## src/rtl/stroke_pkg.sv

```systemverilog
// Shared types and constants for the stroke interpolation stage: FSM states,
// canvas geometry, coordinate types and the signed arithmetic used for stepping.
package stroke_pkg;

    typedef enum logic [1:0] {
        IDLE,
        SETUP,
        STEP
    } stroke_state_t;

    localparam int CANVAS_W = 640;
    localparam int CANVAS_H = 360;

    typedef logic [9:0] canvas_x_t;
    typedef logic [8:0] canvas_y_t;

    // 12 signed bits cover every delta and error term of a 640x360 canvas.
    localparam int CALC_W = 12;
    typedef logic signed [CALC_W-1:0] calc_t;

    function automatic calc_t abs_calc(input calc_t v);
        return v[CALC_W-1] ? -v : v;
    endfunction

endpackage

```

## src/rtl/line_stepper.sv

```systemverilog
// Combinational Bresenham step: next (x, y, err) from the current position,
// the error term and the fixed segment parameters.
module line_stepper
    import stroke_pkg::*;
#(
    parameter int X_WIDTH = 10,
    parameter int Y_WIDTH = 9
) (
    input  logic [X_WIDTH-1:0] x_i,
    input  logic [Y_WIDTH-1:0] y_i,
    input  calc_t              err_i,
    input  calc_t              dx_i,
    input  calc_t              dy_i,
    input  logic               sx_neg_i,
    input  logic               sy_neg_i,
    output logic [X_WIDTH-1:0] x_o,
    output logic [Y_WIDTH-1:0] y_o,
    output calc_t              err_o
);

    calc_t e2;
    calc_t x_ext;
    calc_t y_ext;
    calc_t err_acc;

    always_comb begin
        e2      = err_i <<< 1;
        x_ext   = calc_t'(x_i);
        y_ext   = calc_t'(y_i);
        err_acc = err_i;
        // Both tests use the pre-update error, so e2 is computed once up front.
        if (e2 >= dy_i) begin
            err_acc = err_acc + dy_i;
            x_ext   = sx_neg_i ? x_ext - calc_t'(1) : x_ext + calc_t'(1);
        end
        if (e2 <= dx_i) begin
            err_acc = err_acc + dx_i;
            y_ext   = sy_neg_i ? y_ext - calc_t'(1) : y_ext + calc_t'(1);
        end
        x_o   = X_WIDTH'(x_ext);
        y_o   = Y_WIDTH'(y_ext);
        err_o = err_acc;
    end

endmodule

```

## src/rtl/stroke_interp.sv

```systemverilog
// Turns per-frame cursor points into a continuous pixel stroke: one Bresenham
// pixel per cycle from the previous anchor to the new point.
module stroke_interp
    import stroke_pkg::*;
#(
    parameter int X_WIDTH = 10,
    parameter int Y_WIDTH = 9,
    parameter int MAX_X   = CANVAS_W - 1,
    parameter int MAX_Y   = CANVAS_H - 1
) (
    input  logic               clk_in,
    input  logic               rst_in,
    input  logic               pt_valid_in,
    output logic               pt_ready_out,
    input  logic [X_WIDTH-1:0] x_in,
    input  logic [Y_WIDTH-1:0] y_in,
    input  logic [3:0]         color_in,
    input  logic [2:0]         sw_in,
    input  logic               pen_down_in,
    output logic               px_valid_out,
    input  logic               px_ready_in,
    output logic [X_WIDTH-1:0] px_x_out,
    output logic [Y_WIDTH-1:0] px_y_out,
    output logic [3:0]         px_color_out,
    output logic [2:0]         px_sw_out,
    output logic               seg_done_out
);

    localparam logic [X_WIDTH-1:0] MAX_X_C = X_WIDTH'(MAX_X);
    localparam logic [Y_WIDTH-1:0] MAX_Y_C = Y_WIDTH'(MAX_Y);

    stroke_state_t      state_q, state_d;
    logic [X_WIDTH-1:0] anchor_x_q, anchor_x_d, x0_q, x0_d, x1_q, x1_d, px_x_q, px_x_d;
    logic [Y_WIDTH-1:0] anchor_y_q, anchor_y_d, y0_q, y0_d, y1_q, y1_d, px_y_q, px_y_d;
    logic               anchor_valid_q, anchor_valid_d;
    calc_t              dx_q, dx_d, dy_q, dy_d, err_q, err_d;
    logic               sx_neg_q, sx_neg_d, sy_neg_q, sy_neg_d;
    logic               px_valid_q, px_valid_d, seg_done_q, seg_done_d;
    logic [3:0]         color_q, color_d;
    logic [2:0]         sw_q, sw_d;

    logic               accept;
    logic               px_fire;
    logic               at_end;
    logic [X_WIDTH-1:0] x_clamp, step_x;
    logic [Y_WIDTH-1:0] y_clamp, step_y;
    calc_t              step_err, x_diff, y_diff, dx_abs, dy_neg;

    assign pt_ready_out = (state_q == IDLE);
    assign accept       = pt_valid_in && pt_ready_out;
    assign px_fire      = px_valid_q && px_ready_in;
    assign at_end       = (px_x_q == x1_q) && (px_y_q == y1_q);
    assign x_clamp      = (x_in > MAX_X_C) ? MAX_X_C : x_in;
    assign y_clamp      = (y_in > MAX_Y_C) ? MAX_Y_C : y_in;
    assign x_diff       = calc_t'(x1_q) - calc_t'(x0_q);
    assign y_diff       = calc_t'(y1_q) - calc_t'(y0_q);
    assign dx_abs       = abs_calc(x_diff);
    assign dy_neg       = -abs_calc(y_diff);

    line_stepper #(
        .X_WIDTH(X_WIDTH),
        .Y_WIDTH(Y_WIDTH)
    ) u_stepper (
        .x_i     (px_x_q),
        .y_i     (px_y_q),
        .err_i   (err_q),
        .dx_i    (dx_q),
        .dy_i    (dy_q),
        .sx_neg_i(sx_neg_q),
        .sy_neg_i(sy_neg_q),
        .x_o     (step_x),
        .y_o     (step_y),
        .err_o   (step_err)
    );

    always_comb begin
        // NOTE: every _d defaults to its _q first, so no path through the case infers a latch.
        state_d        = state_q;
        anchor_x_d     = anchor_x_q;
        anchor_y_d     = anchor_y_q;
        anchor_valid_d = anchor_valid_q;
        x0_d           = x0_q;
        y0_d           = y0_q;
        x1_d           = x1_q;
        y1_d           = y1_q;
        dx_d           = dx_q;
        dy_d           = dy_q;
        err_d          = err_q;
        sx_neg_d       = sx_neg_q;
        sy_neg_d       = sy_neg_q;
        px_valid_d     = px_valid_q;
        px_x_d         = px_x_q;
        px_y_d         = px_y_q;
        color_d        = color_q;
        sw_d           = sw_q;
        seg_done_d     = 1'b0;

        unique case (state_q)
            IDLE: begin
                if (accept) begin
                    color_d        = color_in;
                    sw_d           = sw_in;
                    anchor_x_d     = x_clamp;
                    anchor_y_d     = y_clamp;
                    anchor_valid_d = 1'b1;
                    if (pen_down_in) begin
                        // Without a prior anchor the segment collapses to its end point.
                        x0_d    = anchor_valid_q ? anchor_x_q : x_clamp;
                        y0_d    = anchor_valid_q ? anchor_y_q : y_clamp;
                        x1_d    = x_clamp;
                        y1_d    = y_clamp;
                        state_d = SETUP;
                    end
                end
            end
            SETUP: begin
                dx_d       = dx_abs;
                dy_d       = dy_neg;
                err_d      = dx_abs + dy_neg;
                sx_neg_d   = x_diff[CALC_W-1];
                sy_neg_d   = y_diff[CALC_W-1];
                px_x_d     = x0_q;
                px_y_d     = y0_q;
                px_valid_d = 1'b1;
                state_d    = STEP;
            end
            STEP: begin
                if (px_fire) begin
                    if (at_end) begin
                        px_valid_d = 1'b0;
                        seg_done_d = 1'b1;
                        state_d    = IDLE;
                    end else begin
                        px_x_d = step_x;
                        px_y_d = step_y;
                        err_d  = step_err;
                    end
                end
            end
            default: state_d = IDLE;
        endcase
    end

    // NOTE: state registers use non-blocking assignments so every flop samples pre-edge values.
    always_ff @(posedge clk_in or posedge rst_in) begin
        if (rst_in) begin
            state_q        <= IDLE;
            anchor_x_q     <= '0;
            anchor_y_q     <= '0;
            anchor_valid_q <= 1'b0;
            x0_q           <= '0;
            y0_q           <= '0;
            x1_q           <= '0;
            y1_q           <= '0;
            dx_q           <= '0;
            dy_q           <= '0;
            err_q          <= '0;
            sx_neg_q       <= 1'b0;
            sy_neg_q       <= 1'b0;
            px_valid_q     <= 1'b0;
            px_x_q         <= '0;
            px_y_q         <= '0;
            color_q        <= '0;
            sw_q           <= '0;
            seg_done_q     <= 1'b0;
        end else begin
            state_q        <= state_d;
            anchor_x_q     <= anchor_x_d;
            anchor_y_q     <= anchor_y_d;
            anchor_valid_q <= anchor_valid_d;
            x0_q           <= x0_d;
            y0_q           <= y0_d;
            x1_q           <= x1_d;
            y1_q           <= y1_d;
            dx_q           <= dx_d;
            dy_q           <= dy_d;
            err_q          <= err_d;
            sx_neg_q       <= sx_neg_d;
            sy_neg_q       <= sy_neg_d;
            px_valid_q     <= px_valid_d;
            px_x_q         <= px_x_d;
            px_y_q         <= px_y_d;
            color_q        <= color_d;
            sw_q           <= sw_d;
            seg_done_q     <= seg_done_d;
        end
    end

    assign px_valid_out = px_valid_q;
    assign px_x_out     = px_x_q;
    assign px_y_out     = px_y_q;
    assign px_color_out = color_q;
    assign px_sw_out    = sw_q;
    assign seg_done_out = seg_done_q;

endmodule

```

## config.mk

```make
export PLATFORM = asap7
export DESIGN_NAME = stroke_interp
export DESIGN_NICKNAME = d
export VERILOG_FILES = /design/src/rtl/stroke_pkg.sv /design/src/rtl/line_stepper.sv /design/src/rtl/stroke_interp.sv
export SDC_FILE = /design/constraint.sdc
export NUM_CORES = 1
export LEC_CHECK = 0
export BUFFER_PORTS_ARGS = -buffer_cell BUFx4_ASAP7_75t_R
export CORE_MARGIN = 1
export CORE_UTILIZATION = 40
export CORNER = BC
export CTS_CLUSTER_SIZE = 14
export DETAILED_ROUTE_END_ITERATION = 10
export SYNTH_ARGS = -nofsm -noshare
export SYNTH_HDL_FRONTEND = slang
export SYNTH_SLANG_ARGS = --single-unit
```

## constraint.sdc

```tcl
# times in ps, capacitances in fF
create_clock -name clk_in -period 460 [get_ports clk_in]
set_clock_uncertainty 5 [all_clocks]
set_input_delay 92 -clock clk_in [delete_from_list [all_inputs] [get_ports clk_in]]
set_output_delay 92 -clock clk_in [all_outputs]
set_load 5 [all_outputs]
```

==> impl_metrics.yaml, run 1 <==
run_status:
  status: "finished with violations"
  violations: "negative setup slack"
critical_path:
  start_kind: "register"
  cp.arrival_ps: 524
  cpPeakStageDelay_ps: 45
  crit_required_ps: 513
  crit_chain: "INVx2, AND2x4, FAx1, AND2x2, AO221x1, AO21x2, OA211x2, OR3x2, OR2x2, XNOR2x2, FAx1, INVx1, FAx1, MAJx2, AO21x1, AO21x1, AO221x1, AND4x1, XNOR2x2, AO32x1, OR3x2"
  worst-setup-path-type: "reg -> reg"
  end_kind: "register"
  crit_fanout: 3
  crit_cells: 21
  critical_path.top_delay_family: "compound AO/OA/AOI/OAI gates"
  r2r_setup_slack_ps: -11
  crit_start: "x0_q[0]"
  crit_path_top_delay_cell: "DFFASRHQNx1"
  r2r_end: "err_q[9]"
  r2r_cells: 21
  critPathMostFrequentCell: "FAx1"
  path_buf_inv: 2
  r2r-start: "x0_q[0]"
  cp-endpoint: "err_q[9]"
grt:
  grt_pass1_wl_um: 5120
  grt_remaining_overflow: 0
  grt.total_usage_pct: 8.85
  grt_pass1_vias: 9549
  grt_max_degree: 71
clock_tree:
  ctsHoldBuffers: 0
  cts.reportedPaths.clkPinSlew_ps: 13
  clockBufferDepth: 2
  tritoncts: "built"
  numCtsBuffers: 17
  h-tree-depth: 4
  cts-root-buf: "BUFx4"
  clock_latency_ps: 63
  cts.sinks: 121
synth:
  synthTopCellsByArea: "DFFASRHQNx1, XNOR2x2, AO21x1, OA21x2, OA211x2"
  yosysWarnings: 1
  synth_cell_type_count: 49
  synth_top_area_share_pct: 30.8
  syn_inst: 1118
  syn_area_um2: 149
  ys_seq_area_share_pct: 30.8
  synth.avg_cell_area_um2: 0.133
  ys_seq_elements: 121
  yosys.area.top_type: "DFFASRHQNx1"
timing:
  slew_viol_final: 0
  fin_hold_ws_ps: 35.9
  tightest_slew_ps: 205
  min_period_ps: 471
  rsz0062_at_grt: "true"
  relSlewSlack_pct: 36.0
  max_freq_ghz: 2.12
  setup_ws_ps: -11.0
  fin_crit_sh_pct: 102
  hold_viol_final: 0
  setup_viol: 1
worst_hold_path:
  min_path_type: "reg -> reg"
  holdCritStartpoint: "anchor_y_q[6]"
die:
  core_area_um2: 369
  fp.dieH_um: 21.3
  start_util_pct: 40.4
  ios: 60
  die_w_um: 21.3
  rows: 71
  die-area_um2: 453
layout:
  final_area_um2: 168
  drive_gt1_share_pct: 40.4
  diodes: 0
  n_fill_cell: 1928
  layout.nets: 1344
  syn2layout_area_growth_pct: 13.0
routing:
  drt_iter0_drc: 261
  drt_wl_total_um: 3310
  drt.antenna.violating_nets: 0
  via_per_inst: 7.40
  post_drt_wl_per_cell_um: 2.27
  first_pass_iters: 4
  via_count: 10800
  drcViolationCount: 0
placed_design:
  hpwl_um: 2520
  port_buffers: 59
  place_area_um2: 162
  place.gp.congestion: 0.575
pwr:
  power.density_nw_per_um2: 7980
  power.leakage_nw: 114
  ir_drop_mv: 2.41
  total_power_w: 0.00134
run:
  drv_cap: 0
registers in the layout, summed over array words and instances, names as in the netlist, 2 cells and up:
name          cells
anchor_x_q       10
anchor_y_q        9
dx_q             10
dy_q             10
err_q            11
px_color_out      4
px_sw_out         3
px_x_out         10
px_y_out          9
state_q           2
x0_q             10
x1_q             10
y0_q              9
y1_q              9
stage by stage:
step           util [%]  cells  setup TNS [ps]  setup WS, ps
5_1_grt            45.6   1457           -37.8         -26.4
4_1_cts            45.5   1453           -12.5         -12.5
2_1_floorplan         -   1238           -16.1         -14.9
3_5_place_dp       44.1   1420           -12.5         -12.5
3_3_place_gp       44.1   1420           -8.57         -8.57
6_report           45.6   1457           -11.0         -11.0
worst min path at each step:
stage	endpoint	slack, ps	depth (start not counted)
2_1_floorplan	px_valid_out	34	1
3_3_place_gp	anchor_y_q[6]	36	1
3_5_place_dp	anchor_y_q[6]	36	1
4_1_cts	anchor_y_q[6]	36	1
5_1_grt	anchor_y_q[6]	37	1
6_report	anchor_y_q[6]	36	1
synth_stat cells, drive strengths merged:
cell type and n:
AND2 63, AND3 32, AND4 10, AO21 105
AO211 3, AO22 10, AO221 15, AO222 2
AO31 2, AO32 6, AOI21 25, AOI211 2
AOI22 6, AOI221 3, BUF 62, DFFASRHQN 121
FA 11, INV 124, MAJ 38, NAND2 61
NAND3 3, NOR2 32, NOR3 12, OA21 76
OA211 47, OA22 2, OA31 2, OAI21 21
OAI22 3, OR2 27, OR3 59, OR4 15
OR5 2, TIEHI 1, XNOR2 81, XOR2 34
per-layer routing:
layer / GRT usage (%) / up-vias / wire length, um
M7: 0 / - / 0
M5: 1.58 / 0 / 51
M3: 18.5 / 484 / 1680
M1: - / 4060 / -
M6: 0 / 0 / 0
M4: 1.69 / 50 / 213
M2: 21.2 / 6191 / 1360
placed cells by master (no fill, tap or decap), drive strengths merged:
cell type  Yosys  layout
FA            11      11
AO211          3       3
AOI22          6       6
AO222          2       2
AO22          10      10
AO221         15      15
AO31           2       2
OAI22          3       3
AND2          63      63
TIEHI          1     121
AOI211         2       2
AND4          10      10
AO21         105     105
AOI21         25      25
OA211         47      47
INV          124     135
DFFASRHQN    121     121
NAND2         61      61
OA21          76      76
OAI21         21      21
OA31           2       2
AOI221         3       3
AND3          32      32
NOR2          32      32
NAND3          3       3
XOR2          34      34
OR2           27      27
BUF           62     128
NOR3          12      12
XNOR2         81      81
AO32           6       6
OR4           15      15
OR5            2       2
MAJ           38      38
OA22           2       2
OR3           59      59
power by group:
part / switching [W] / internal [W]
Sequential: 0.0000652 / 0.000314
Combinational: 0.000256 / 0.000247
Clock: 0.000190 / 0.000269
cells by family after synthesis:
group / after synthesis / share of synthesized area, %
other cells: 1 / 0.0294
xor+xnor: 115 / 12.4
fa+ha+maj: 49 / 4.86
buf+inv: 186 / 7.43
compound gates: 330 / 24.6
flops: 121 / 30.8
simple gates: 316 / 19.8
final cells by class:
cell class	count	area, um2	area share (%)
Tie cell	121	5.29	3.15
Tap cell	142	4.14	2.46
Clock inverter	11	1.01	0.598
Inverter	124	5.51	3.28
Clock buffer	21	4.18	2.49
Multi-Input combinational cell	810	91.8	54.6
Sequential cell	121	45.9	27.3
Timing Repair Buffer	107	10.3	6.11
repair_timing:
action	4_1_cts	5_1_grt
gates resized for setup	0	0
setup buffers	1	4
hold endpoints to repair	0	0
gates cloned	0	0
setup endpoints to repair	2	2
No activity file was read; power rests on OpenSTA's default activity.
==> run 2, diff against run 1 <==
Settings changed: SYNTH_HIERARCHICAL set to 1, SYNTH_MINIMUM_KEEP_SIZE set to 0.
==> run 2 against run 1 <==
  * The flow still finishes with violations (negative setup slack)
  * Fmax fell by 3.0%
  * Die area rose by 6.9%
  * Worst hold slack got worse by 1.2 ps
  * Combinational power rose by 33%
  * Design area rose by 9.3%
  * Synthesized cell count rose by 9.1%
  * Global-route usage barely moved
  * First-iteration DRC count rose by 15%
  * Sequential share of layout area fell by 2.3 points
  * Final cell count rose by 10%
  * Largest cell class unchanged
==> impl_metrics.yaml, run 2 <==
pwr:
  combPwrFrac_pct: 45.4
  power_frac_seq_pct: 24.3
  switchingPower_w: 0.000548
  p_sw_share_pct: 37.2
  ir_drop_mv: 2.55
  p_int_w: 0.000926
  power.leakage_nw: 126
  total_power_w: 0.00147
  clockPowerShare_pct: 30.3
  power.density_nw_per_um2: 8030
timing:
  max_freq_ghz: 2.06
  fin_crit_sh_pct: 106
  slew_viol_final: 0
  tightest_slew_ps: 238
  hold_viol_final: 0
  min_period_ps: 485
  setup_viol: 3
  relSlewSlack_pct: 25.6
  setup_ws_ps: -25.5
  rsz0062_at_grt: "true"
placed_design:
  hpwl_um: 2680
  place.gp.congestion: 0.580
  place_ws_ps: -30.7
  place_area_um2: 177
  port_buffers: 59
layout:
  layout_commonest_cell: "INVx1"
  utilization_pct: 46.7
  drive_gt1_share_pct: 41.7
  largest_reg_flops: 11
  final_area_um2: 184
  diodes: 0
  largest_register: "err_q"
  layout.nets: 1491
  layout_common_cells: "INVx1, DFFASRHQNx1, TIEHIx1"
  syn2layout_area_growth_pct: 14.7
routing:
  first_pass_iters: 5
  dr_wl_m3_um: 1770
  drt.antenna.violating_nets: 0
  drt_wl_total_um: 3510
  via_per_inst: 7.21
  m4_length_um: 226
  drt_iter0_drc: 299
  wl_m2_um: 1460
  via_count: 11600
  drcViolationCount: 0
  top_layer_used: "M5"
  post_drt_wl_per_cell_um: 2.19
synth:
  syn_area_um2: 160
  syn_inst: 1220
  synth.avg_cell_area_um2: 0.131
  yosysWarnings: 33
clock_tree:
  ctsHoldBuffers: 0
  numCtsBuffers: 17
  cts.reportedPaths.clkPinSlew_ps: 11
  cts.sinks: 121
  clockBufferDepth: 2
  tritoncts: "built"
  h-tree-depth: 4
  cts-root-buf: "BUFx4"
  clock_latency_ps: 62
critical_path:
  crit_fanout: 4
  r2r_setup_slack_ps: -25
  cp.arrival_ps: 529
  end_kind: "register"
  crit_required_ps: 504
  start_kind: "register"
  crit_start: "dy_q[11]"
  worst-setup-path-type: "reg -> reg"
  r2r-start: "dy_q[11]"
grt:
  grt.total_usage_pct: 8.81
  grt_remaining_overflow: 0
  grt_pass1_vias: 10400
  grt_max_degree: 122
  grt_pass1_wl_um: 5470
run_status:
  violations: "negative setup slack"
  status: "finished with violations"
die:
  die-area_um2: 484
  start_util_pct: 40.7
  rows: 73
  core_area_um2: 394
  die_w_um: 22.0
  fp.dieH_um: 22.0
  ios: 60
worst_hold_path:
  holdCritStartpoint: "anchor_y_q[6]"
  min_path_type: "reg -> reg"
run:
  drv_cap: 0
## run 2: worst max-delay path, cell delays in order, from the launching register on
cell	delay, ps
DFFASRHQNx1	42
INVx2	11
BUFx6f	14
XNOR2x2	21
AND2x4	15
AND4x1	24
OA21x2	21
OA211x2	21
XNOR2x1	20
NAND2x2	10
FAx1	29
OA21x2	26
AND3x1	19
AO211x2	18
MAJx2	21
MAJx2	20
AOI211x1	11
OR3x1	25
XNOR2x2	21
AND2x4	14
XNOR2x1	15
OR3x1	12
OA21x2	16
OA211x2	20
## run 2: repair_timing
| action | CTS | global route |
|---|---|---|
| endpoints found under the setup margin | 4 | 5 |
| resized for setup | 8 | 7 |
| pin swaps | 17 | 30 |
| hold endpoints to repair | 0 | 0 |
| setup buffers | 5 | 14 |
## run 2: metrics by stage
stage          hold slack [ps]  TNS, ps  cells
6_report                  34.7    -44.7   1606
5_1_grt                   36.9    -92.6   1606
4_1_cts                   35.3    -41.9   1592
3_5_place_dp              35.1    -50.0   1558
3_3_place_gp              34.7    -34.7   1558
2_1_floorplan             33.0    -50.8   1343
## run 2: power groups by stage
stage | logic, W | registers, W | clock network (W)
after floorplan | 0.000537 | 0.000360 | 0
after global placement | 0.000658 | 0.000365 | 0
after detailed placement | 0.000659 | 0.000365 | 0
after CTS | 0.000664 | 0.000359 | 0.000453
after global routing | 0.000696 | 0.000361 | 0.000465
final | 0.000669 | 0.000359 | 0.000446
## run 2: routing by layer
| metal | up-vias | global-route usage [%] |
|---|---|---|
| M7 | - | 0 |
| M1 | 4473 | - |
| M2 | 6576 | 21.4 |
| M4 | 51 | 1.54 |
| M3 | 487 | 18.0 |
| M5 | 0 | 1.71 |
| M6 | 0 | 0 |
## run 2: final cells by class
cell class              instances  area [um2]
tie cells                     125        5.47
repair buffers                155        14.6
inverters                     169        7.61
fillers                      2096         210
clock inverters                 6       0.452
clock buffers                  24        4.51
well taps                     146        4.26
multi-input cells             860         101
flip-flops and latches        121        45.9
## run 2: path summary, 6_finish.rpt
path,cells past startpoint,endpoint
setup / recovery,23,err_q[8]
hold / removal,1,anchor_y_q[6]
setup reg to reg,23,err_q[8]
hold reg to reg,1,anchor_y_q[6]
max in group asynchronous,3,px_x_out[2]
min in group asynchronous,3,px_color_out[0]
==> run 3, diff against run 2 <==
Settings changed: BUFFER_PORTS_ARGS -buffer_cell BUFx4_ASAP7_75t_R to -buffer_cell BUFx2_ASAP7_75t_R.
==> run 3 against run 2 <==
  * The run still ends with negative setup slack unresolved
  * Design area is 1.4% lower
  * Utilization shrank 0.67 points
  * Non-clock buffer count decreased by 7
  * Via count rose by 1.5%
  * Fmax grew 0.42%
  * Total power decreased by 2.9%
  * Final cell count fell by 0.31%
  * Critical path depth unchanged
  * Largest power group unchanged
  * Highest routed layer unchanged
==> impl_metrics.yaml, run 3 (synthesis gave the netlist of run 2 again) <==
layout:
  layout_commonest_cell: "INVx1"
  largest_reg_flops: 11
  layout.nets: 1484
  layout_common_cells: "INVx1, DFFASRHQNx1, TIEHIx1"
  diodes: 0
  largest_register: "err_q"
  syn2layout_area_growth_pct: 13.1
  final_area_um2: 181
  fin_cells: 1601
  drive_gt1_share_pct: 41.3
pwr:
  power_frac_seq_pct: 25.0
  clockPowerShare_pct: 30.2
  ir_drop_mv: 2.59
  power.leakage_nw: 123
  total_power_w: 0.00143
  power.density_nw_per_um2: 7910
  p_sw_share_pct: 39.7
  combPwrFrac_pct: 44.8
  switchingPower_w: 0.000569
  p_int_w: 0.000863
clock_tree:
  clock_latency_ps: 65
  tritoncts: "built"
  cts.reportedPaths.clkPinSlew_ps: 12
  cts-root-buf: "BUFx4"
  ctsHoldBuffers: 0
  cts.sinks: 121
  clockBufferDepth: 2
  numCtsBuffers: 17
  h-tree-depth: 4
grt:
  grt.total_usage_pct: 9.00
  grt_remaining_overflow: 0
  grt_pass1_wl_um: 5570
  grt_max_degree: 63
  grt_pass1_vias: 10600
timing:
  tightest_slew_ps: 210
  hold_viol_final: 0
  rsz0062_at_grt: "true"
  relSlewSlack_pct: 34.4
  fin_crit_sh_pct: 105
  min_period_ps: 483
  slew_viol_final: 0
  setup_ws_ps: -23.4
  fin_hold_ws_ps: 21.9
  setup_viol: 3
  max_freq_ghz: 2.07
run:
  drv_cap: 0
routing:
  dr_wl_m3_um: 1780
  via_count: 11800
  drt_wl_total_um: 3550
  drt.antenna.violating_nets: 0
  first_pass_iters: 4
  m4_length_um: 238
  drcViolationCount: 0
  drt_iter0_drc: 293
  post_drt_wl_per_cell_um: 2.21
  wl_m2_um: 1470
  via_per_inst: 7.34
placed_design:
  place_ws_ps: -27.1
  dp.cells: 1560
  place.gp.congestion: 0.561
  port_buffers: 59
  hpwl_um: 2730
  place_area_um2: 175
die:
  ios: 60
  rows: 73
  die-area_um2: 484
  core_area_um2: 394
  die_w_um: 22.0
  start_util_pct: 40.7
  fp.dieH_um: 22.0
worst_hold_path:
  min_path_type: "in -> async"
run_status:
  violations: "negative setup slack"
  status: "finished with violations"
critical_path:
  end_kind: "register"
  r2r_setup_slack_ps: -23
  crit_fanout: 4
  cp.arrival_ps: 529
  r2r-start: "dy_q[11]"
  start_kind: "register"
  crit_required_ps: 505
  crit_start: "dy_q[11]"
  worst-setup-path-type: "reg -> reg"
## run 3: layer usage
layer | up-vias | GRT usage (%) | part of all wire (%)
M1 | 4462 | - | -
M2 | 6708 | 21.5 | 41
M3 | 527 | 18.4 | 50
M4 | 62 | 2.17 | 6.7
M5 | 0 | 1.58 | 1.6
M6 | 0 | 0 | 0
M7 | - | 0 | 0
## run 3: path summary, 6_finish.rpt
check,end,cells past startpoint
setup / recovery,err_q[8],23
hold / removal,px_sw_out[0],2
setup reg to reg,err_q[8],23
hold reg to reg,anchor_y_q[6],1
max in group asynchronous,y1_q[7],3
min in group clk_in,anchor_y_q[6],1
## run 3: power groups by stage
stage / logic, W / registers (W) / clock network [W]
4_1_cts: 0.000643 / 0.000359 / 0.000438
5_1_grt: 0.000669 / 0.000361 / 0.000452
3_3_place_gp: 0.000636 / 0.000365 / 0
2_1_floorplan: 0.000537 / 0.000360 / 0
3_5_place_dp: 0.000639 / 0.000365 / 0
6_report: 0.000642 / 0.000358 / 0.000432
## run 3: timing repair
item | CTS | global route
pin swaps | 22 | 20
endpoints found under the setup margin | 4 | 5
resized for setup | 5 | 5
setup buffers | 3 | 6
## run 3: layout make-up
type	instances	area (um2)
clock inverters	13	1.14
multi-input cells	860	101
well taps	146	4.26
flip-flops and latches	121	45.9
repair buffers	148	12.1
clock buffers	19	3.67
tie cells	125	5.47
inverters	169	7.58
fillers	2116	213
## run 3: metrics by stage
step                      setup TNS, ps  util [%]
final                             -37.2      46.0
after global routing              -76.0      46.0
after CTS                         -37.6      45.8
after detailed placement          -41.9      44.5
after global placement            -32.5      44.5
after floorplan                   -50.8         -
## run 3: critical path, stage by stage, from the launching register on
cell,delay (ps)
DFFASRHQNx1,42
INVx2,14
BUFx6f,15
XNOR2x2,20
AND2x4,15
AND4x1,24
OA21x2,22
OA211x2,22
XNOR2x1,20
NAND2x2,10
FAx1,24
OA21x2,23
AND3x1,19
AO211x2,18
MAJx2,21
MAJx2,20
AOI211x1,11
OR3x1,25
XNOR2x2,21
AND2x4,14
XNOR2x1,15
OR3x1,12
OA21x2,16
OA211x2,20
